## config.mk

```make
export PLATFORM = asap7
export DESIGN_NAME = abc_coinc_gated
export DESIGN_NICKNAME = d
export VERILOG_FILES = /design/src/rtl/abc_coinc_gated.sv
export SDC_FILE = /design/constraint.sdc
export NUM_CORES = 1
export LEC_CHECK = 0
export ABC_AREA = 1
export BUFFER_PORTS_ARGS = -buffer_cell BUFx2_ASAP7_75t_R
export CORE_AREA = 1 1 15.7 15.9
export CORNER = TC
export CTS_BUF_LIST = BUFx16f_ASAP7_75t_R
export DETAILED_ROUTE_END_ITERATION = 16
export DIE_AREA = 0 0 16.7 16.9
export GPL_TIMING_DRIVEN = 1
export PLACE_DENSITY_LB_ADDON = 0.1
export REMOVE_ABC_BUFFERS = 1
export SYNTH_ARGS = -nofsm -noshare
export SYNTH_HDL_FRONTEND = slang
export SYNTH_SLANG_ARGS = --single-unit
```

## constraint.sdc

```tcl
# times in ps, capacitances in fF
create_clock -name clk -period 1491 [get_ports clk]
set_clock_uncertainty 10 [all_clocks]
set_input_delay 298.2 -clock clk [delete_from_list [all_inputs] [get_ports clk]]
set_output_delay 298.2 -clock clk [all_outputs]
set_load 1 [all_outputs]
```

## src/rtl/abc_coinc_gated.sv

```systemverilog
// rtl/abc_coinc_gated.sv - gated two-channel coincidence counter with saturating counts
module abc_coinc_gated #(
   parameter int CNT_W  = 16,
   parameter int WIN_W  = 4,
   parameter int GATE_W = 24
) (
   input  logic              clk,
   input  logic              reset,
   input  logic              enable,
   input  logic              x1,
   input  logic              x2,
   input  logic              start,
   input  logic [GATE_W-1:0] gate_len,
   input  logic [WIN_W-1:0]  win_len,
   output logic              busy,
   output logic              done,
   output logic [CNT_W-1:0]  count_a,
   output logic [CNT_W-1:0]  count_b,
   output logic [CNT_W-1:0]  count_c,
   output logic              ovf
);

   typedef enum logic [1:0] {IDLE, RUN, FLUSH, DONE} state_t;
   typedef enum logic [1:0] {P_NONE, P_X1, P_X2} pend_t;

   localparam logic [GATE_W-1:0] GATE_ONE = GATE_W'(1);
   localparam logic [WIN_W-1:0]  WIN_ONE  = WIN_W'(1);
   localparam logic [CNT_W-1:0]  CNT_ONE  = CNT_W'(1);

   state_t            state, state_nx;
   pend_t             pend, pend_nx;
   logic [WIN_W-1:0]  wtmr, wtmr_nx, win_r;
   logic [GATE_W-1:0] gate_tmr;
   logic [CNT_W-1:0]  live_a, live_b, live_c;
   logic              live_ovf;
   logic [2:0]        sync1, sync2;
   logic              e1, e2;
   logic              inc_a, inc_b, inc_c, sat_hit;
   logic              accept, classify;

   // bits [1:0] are the synchroniser, bit [2] is the previous level for edge detection
   always_ff @(posedge clk or posedge reset) begin
      if (reset) begin
         sync1 <= '0;
         sync2 <= '0;
      end else begin
         sync1 <= {sync1[1:0], x1};
         sync2 <= {sync2[1:0], x2};
      end
   end

   assign e1       = sync1[1] & ~sync1[2];
   assign e2       = sync2[1] & ~sync2[2];
   assign accept   = (state == IDLE) && start;
   assign classify = (state == RUN) && enable;

   always_ff @(posedge clk or posedge reset) begin
      if (reset) state <= IDLE;
      else       state <= state_nx;
   end

   always_comb begin
      state_nx = state;
      case (state)
         IDLE:    if (start) state_nx = (gate_len == '0) ? FLUSH : RUN;
         RUN:     if (enable && gate_tmr == GATE_ONE) state_nx = FLUSH;
         FLUSH:   state_nx = DONE;
         DONE:    state_nx = IDLE;
         default: state_nx = IDLE;
      endcase
   end

   // a pending event waits win_r enabled cycles for its partner before it counts as a single
   always_comb begin
      inc_a   = 1'b0;
      inc_b   = 1'b0;
      inc_c   = 1'b0;
      pend_nx = pend;
      wtmr_nx = wtmr;
      if (classify) begin
         case (pend)
            P_NONE: begin
               if (e1 && e2) begin
                  inc_c = 1'b1;
               end else if (e1) begin
                  if (win_r == '0) inc_b = 1'b1;
                  else begin pend_nx = P_X1; wtmr_nx = win_r; end
               end else if (e2) begin
                  if (win_r == '0) inc_a = 1'b1;
                  else begin pend_nx = P_X2; wtmr_nx = win_r; end
               end
            end
            P_X1: begin
               if (e2) begin
                  inc_c   = 1'b1;
                  pend_nx = e1 ? P_X1 : P_NONE;
                  wtmr_nx = win_r;
               end else if (e1) begin
                  inc_b   = 1'b1;
                  wtmr_nx = win_r;
               end else if (wtmr == WIN_ONE) begin
                  inc_b   = 1'b1;
                  pend_nx = P_NONE;
               end else begin
                  wtmr_nx = wtmr - WIN_ONE;
               end
            end
            P_X2: begin
               if (e1) begin
                  inc_c   = 1'b1;
                  pend_nx = e2 ? P_X2 : P_NONE;
                  wtmr_nx = win_r;
               end else if (e2) begin
                  inc_a   = 1'b1;
                  wtmr_nx = win_r;
               end else if (wtmr == WIN_ONE) begin
                  inc_a   = 1'b1;
                  pend_nx = P_NONE;
               end else begin
                  wtmr_nx = wtmr - WIN_ONE;
               end
            end
            default: pend_nx = P_NONE;
         endcase
      end else if (state == FLUSH) begin
         inc_b   = (pend == P_X1);
         inc_a   = (pend == P_X2);
         pend_nx = P_NONE;
      end
   end

   assign sat_hit = (inc_a & (&live_a)) | (inc_b & (&live_b)) | (inc_c & (&live_c));

   always_ff @(posedge clk or posedge reset) begin
      if (reset) begin
         pend     <= P_NONE;
         wtmr     <= '0;
         win_r    <= '0;
         gate_tmr <= '0;
         live_a   <= '0;
         live_b   <= '0;
         live_c   <= '0;
         live_ovf <= 1'b0;
         count_a  <= '0;
         count_b  <= '0;
         count_c  <= '0;
         ovf      <= 1'b0;
         busy     <= 1'b0;
         done     <= 1'b0;
      end else begin
         done     <= (state == DONE);
         pend     <= pend_nx;
         wtmr     <= wtmr_nx;
         live_ovf <= live_ovf | sat_hit;
         if (inc_a && !(&live_a)) live_a <= live_a + CNT_ONE;
         if (inc_b && !(&live_b)) live_b <= live_b + CNT_ONE;
         if (inc_c && !(&live_c)) live_c <= live_c + CNT_ONE;
         if (classify) gate_tmr <= gate_tmr - GATE_ONE;
         if (accept) begin
            live_a   <= '0;
            live_b   <= '0;
            live_c   <= '0;
            live_ovf <= 1'b0;
            gate_tmr <= gate_len;
            win_r    <= win_len;
            pend     <= P_NONE;
            wtmr     <= '0;
            busy     <= 1'b1;
         end
         if (state == DONE) begin
            count_a <= live_a;
            count_b <= live_b;
            count_c <= live_c;
            ovf     <= live_ovf;
            busy    <= 1'b0;
         end
      end
   end

endmodule

```

==> run_results.csv <==
group,metric,value,unit
detailed_routing,drtPass1Iterations,5,
die,start_util,56.9,%
placement,gp_congestion,0.557,
worst_setup_path,arrival,688,ps
pwr,switching_share,39.3,%
pwr,power,0.495,mW
synth,synthesis.area,121,um^2
clock_tree,cts_tree,"done",
global_route,grt_usage,8.98,%
sta,finalCritPeriodShare,44.4,%
pwr,combPwrFrac,38.4,%
die,num_rows,54,
worst_setup_path,end_kind,"flip-flop",
worst_setup_path,path_cells,"BUFx2 -> AND3x1 -> BUFx3 -> NOR2x1 -> INVx1 -> AO21x1 -> INVx1 -> OR3x1 -> NAND2x1",
clock_tree,cts-resized-gates,0,
sta,maxSlewViolCount,0,
clock_tree,cts.path.max_buffers,2,
pwr,vdd_drop_max,1.64,mV
worst_setup_path,slowest_stage,"NOR2x1",
clock_tree,h-tree-depth,4,
global_route,grt-ovfl-total,0,
placement,hpwl,1430,um
worst_setup_path,start_kind,"input port",
worst_setup_path,required,1516,ps
placement,io_buffers,84,
synth,avgSynthCellArea,0.138,um^2
layout,diodes,0,
pwr,p_int,0.300,mW
worst_setup_path,crit_type,"in -> reg",
detailed_routing,drtIter0Drc,164,
detailed_routing,drc,0,
sta,final_hold_viol_count,0,
clock_tree,postCtsSetupRepairBufs,0,
pwr,cellPowerDensity,3500,nW/um^2
placement,place_inst,1188,
layout,fin_cells,1220,
detailed_routing,routed_wire_length_per_instance,1.64,um
sta,period_minus_slack,663,ps
global_route,grt_max_degree,93,
sta,setup_ws,828,ps
clock_tree,clkLatencyLatePin,61,ps
worst_setup_path,crit_fanout,21,
layout,nets,1133,
worst_setup_path,crit_path_frequent_cell,"INVx1",
sta,setup_viol,0,
die,core_area,213,um^2
pwr,power_switching,0.195,mW
die,die_h,16.9,um
placement,pre_cts_slack,777,ps
synth,synth_cell_types,37,
min_path,hp-class,"reg -> reg",
outcome,outcome,"finished clean",
flow_run,cap_violations,0,
synth,ys_seq_elements,142,
pwr,p_seq_share,33.3,%
layout,drive_gt1_share,20.7,%
worst_setup_path,cpPeakStageDelay,70,ps
pwr,power_leakage,101,nW
die,die_x,16.7,um
pwr,power.share.clock,28.3,%
die,ios,85,
die,die_area,282,um^2
detailed_routing,wl,2010,um
layout,final_util,66.3,%
clock_tree,clock-sinks,142,
sta,max_freq,1510,MHz
synth,synth.yosys.seq_area_share,44.3,%
sta,slew_headroom,18.2,%
synth,syn_inst,881,
layout,n_fill_cell,1200,
global_route,grt_pass1_wl,3400,um
layout,areaGrowthSynthToFinish,16.6,%
sta,rsz0062_at_grt,"no",
clock_tree,cts_buffers,17,
clock_tree,path_clk_slew,12,ps
sta,tns,0,ps
worst_setup_path,rrSetupSlack,1012,ps
sta,worstMarginPinSlew,262,ps
synth,yosysWarnings,1,
detailed_routing,via_per_inst,6.47,
clock_tree,ctsHoldBuffers,0,
global_route,first_global_vias,7427,
detailed_routing,vias,7888,
clock_tree,clockRootBuffer,"BUFx16f",
detailed_routing,antenna_left,0,
-- layer usage --
layer / wire [um] / vias up / track usage (%) / part of all wire (%)
M7: 0 / - / 0 / 0
M6: 0 / 0 / 0 / 0
M5: 46 / 0 / 2.14 / 2.3
M4: 187 / 59 / 2.75 / 9.3
M3: 970 / 394 / 17.9 / 48
M2: 801 / 4356 / 21.3 / 40
M1: - / 3079 / - / -
-- cell type report --
cell class,instances,area (um^2),share of cell area (%)
inverter,160,7.17,5.07
sequential,142,53.8,38.0
timing repair buffer,87,6.44,4.55
clock inverter,15,1.63,1.15
clock buffer,17,5.45,3.85
multi-input combinational,549,57.6,40.7
tie,142,6.21,4.39
tap,108,3.15,2.22
-- worst max-delay path: cells and delay by family --
| kind | cells | cell delay (ps) |
|---|---|---|
| simple gates | 4 | 181 |
| buf+inv | 4 | 163 |
| compound gates | 1 | 38 |
-- cells by family after synthesis --
logic type / after synthesis / share of synthesized area [%]
AO/OA/AOI/OAI: 206 / 17.9
XOR/XNOR: 38 / 5.02
buffers and inverters: 189 / 8.15
flip-flops: 142 / 44.3
other: 1 / 0.0360
AND/OR/NAND/NOR: 305 / 24.5
-- flip-flops by register name (all words and copies together), names as in the netlist --
name	cells
gate_tmr	24
count_a	16
count_b	16
count_c	16
live_a	16
live_b	16
live_c	16
win_r	4
wtmr	4
sync1	3
sync2	3
pend	2
state	2
busy	1
done	1
live_ovf	1
ovf	1
-- cell usage after synthesis --
cell type | count | share of area [%]
NAND3x1 | 7 | 0.92
INVx2 | 5 | 0.24
XNOR2x2 | 1 | 0.13
OAI22x1 | 3 | 0.36
AO221x1 | 2 | 0.24
AOI22x1 | 4 | 0.48
OR5x1 | 3 | 0.29
AND2x2 | 17 | 1.2
AOI21x1 | 23 | 2.2
XOR2x2 | 37 | 4.9
AO22x1 | 2 | 0.22
BUFx3 | 2 | 0.14
NOR3x1 | 8 | 1.1
NAND2x1 | 106 | 7.6
BUFx2 | 20 | 1.2
OA21x2 | 22 | 1.8
AO32x1 | 12 | 1.2
INVx1 | 153 | 5.5
OR3x1 | 15 | 1.1
NAND3x2 | 3 | 0.72
NOR2x2 | 7 | 0.84
BUFx6f | 6 | 0.72
OR4x1 | 7 | 0.59
DFFASRHQNx1 | 142 | 44
AND4x1 | 4 | 0.34
AND3x4 | 1 | 0.17
BUFx12f | 1 | 0.22
AND3x1 | 12 | 0.86
AO21x1 | 76 | 5.5
INVx3 | 2 | 0.12
NAND2x2 | 7 | 0.84
OAI21x1 | 58 | 5.6
NOR2x1 | 104 | 7.5
OR2x2 | 3 | 0.22
TIEHIx1 | 1 | 0.036
NOR3x2 | 1 | 0.24
OA211x2 | 4 | 0.38
-- per-stage QoR --
step | hold WS (ps) | instance area (um^2)
finish | 36.7 | 142
detailed placement | 37.5 | 134
floorplan | 36.6 | 125
CTS | 37.2 | 142
global route | 38.1 | 142
global placement | 36.9 | 134
-- placed cells by master, fill, tap and decap left out, types with 2 or more instances in the layout --
master,instances
OR5x1,3
TIEHIx1,142
AO22x1,2
OR4x1,7
OA211x2,4
OAI22x1,3
NAND3x1,7
INVx4,5
NAND2x2,7
AOI22x1,4
NAND3x2,3
NAND2x1,106
INVx3,6
OR3x1,15
BUFx3,2
INVx6,5
XOR2x2,37
AO21x1,76
BUFx16f,17
INVx1,152
AO32x1,12
OR2x2,3
NOR2x2,7
AOI21x1,23
AND4x1,4
NOR2x1,104
INVx2,6
AND2x2,17
AO221x1,2
NOR3x1,8
AND3x1,12
DFFASRHQNx1,142
OAI21x1,58
BUFx2,84
OA21x2,22
-- power by group through the flow --
stage          combinational (mW)  sequential, mW  clock [mW]
6_report                    0.190           0.165       0.140
5_1_grt                     0.201           0.168       0.145
4_1_cts                     0.191           0.165       0.141
3_5_place_dp                0.191           0.167           0
3_3_place_gp                0.189           0.166           0
2_1_floorplan               0.158           0.163           0
-- worst paths after layout --
check | startpoint | endpoint | cells after the start
min reg2reg | sync2[0] | sync2[1] | 1
max reg2reg | state[1] | pend[1] | 8
min in group asynchronous | reset | count_b[14] | 2
max in group asynchronous | reset | win_r[3] | 3
min | sync2[0] | sync2[1] | 1
max | start | pend[1] | 9
Power figures use the tool's default switching activity.
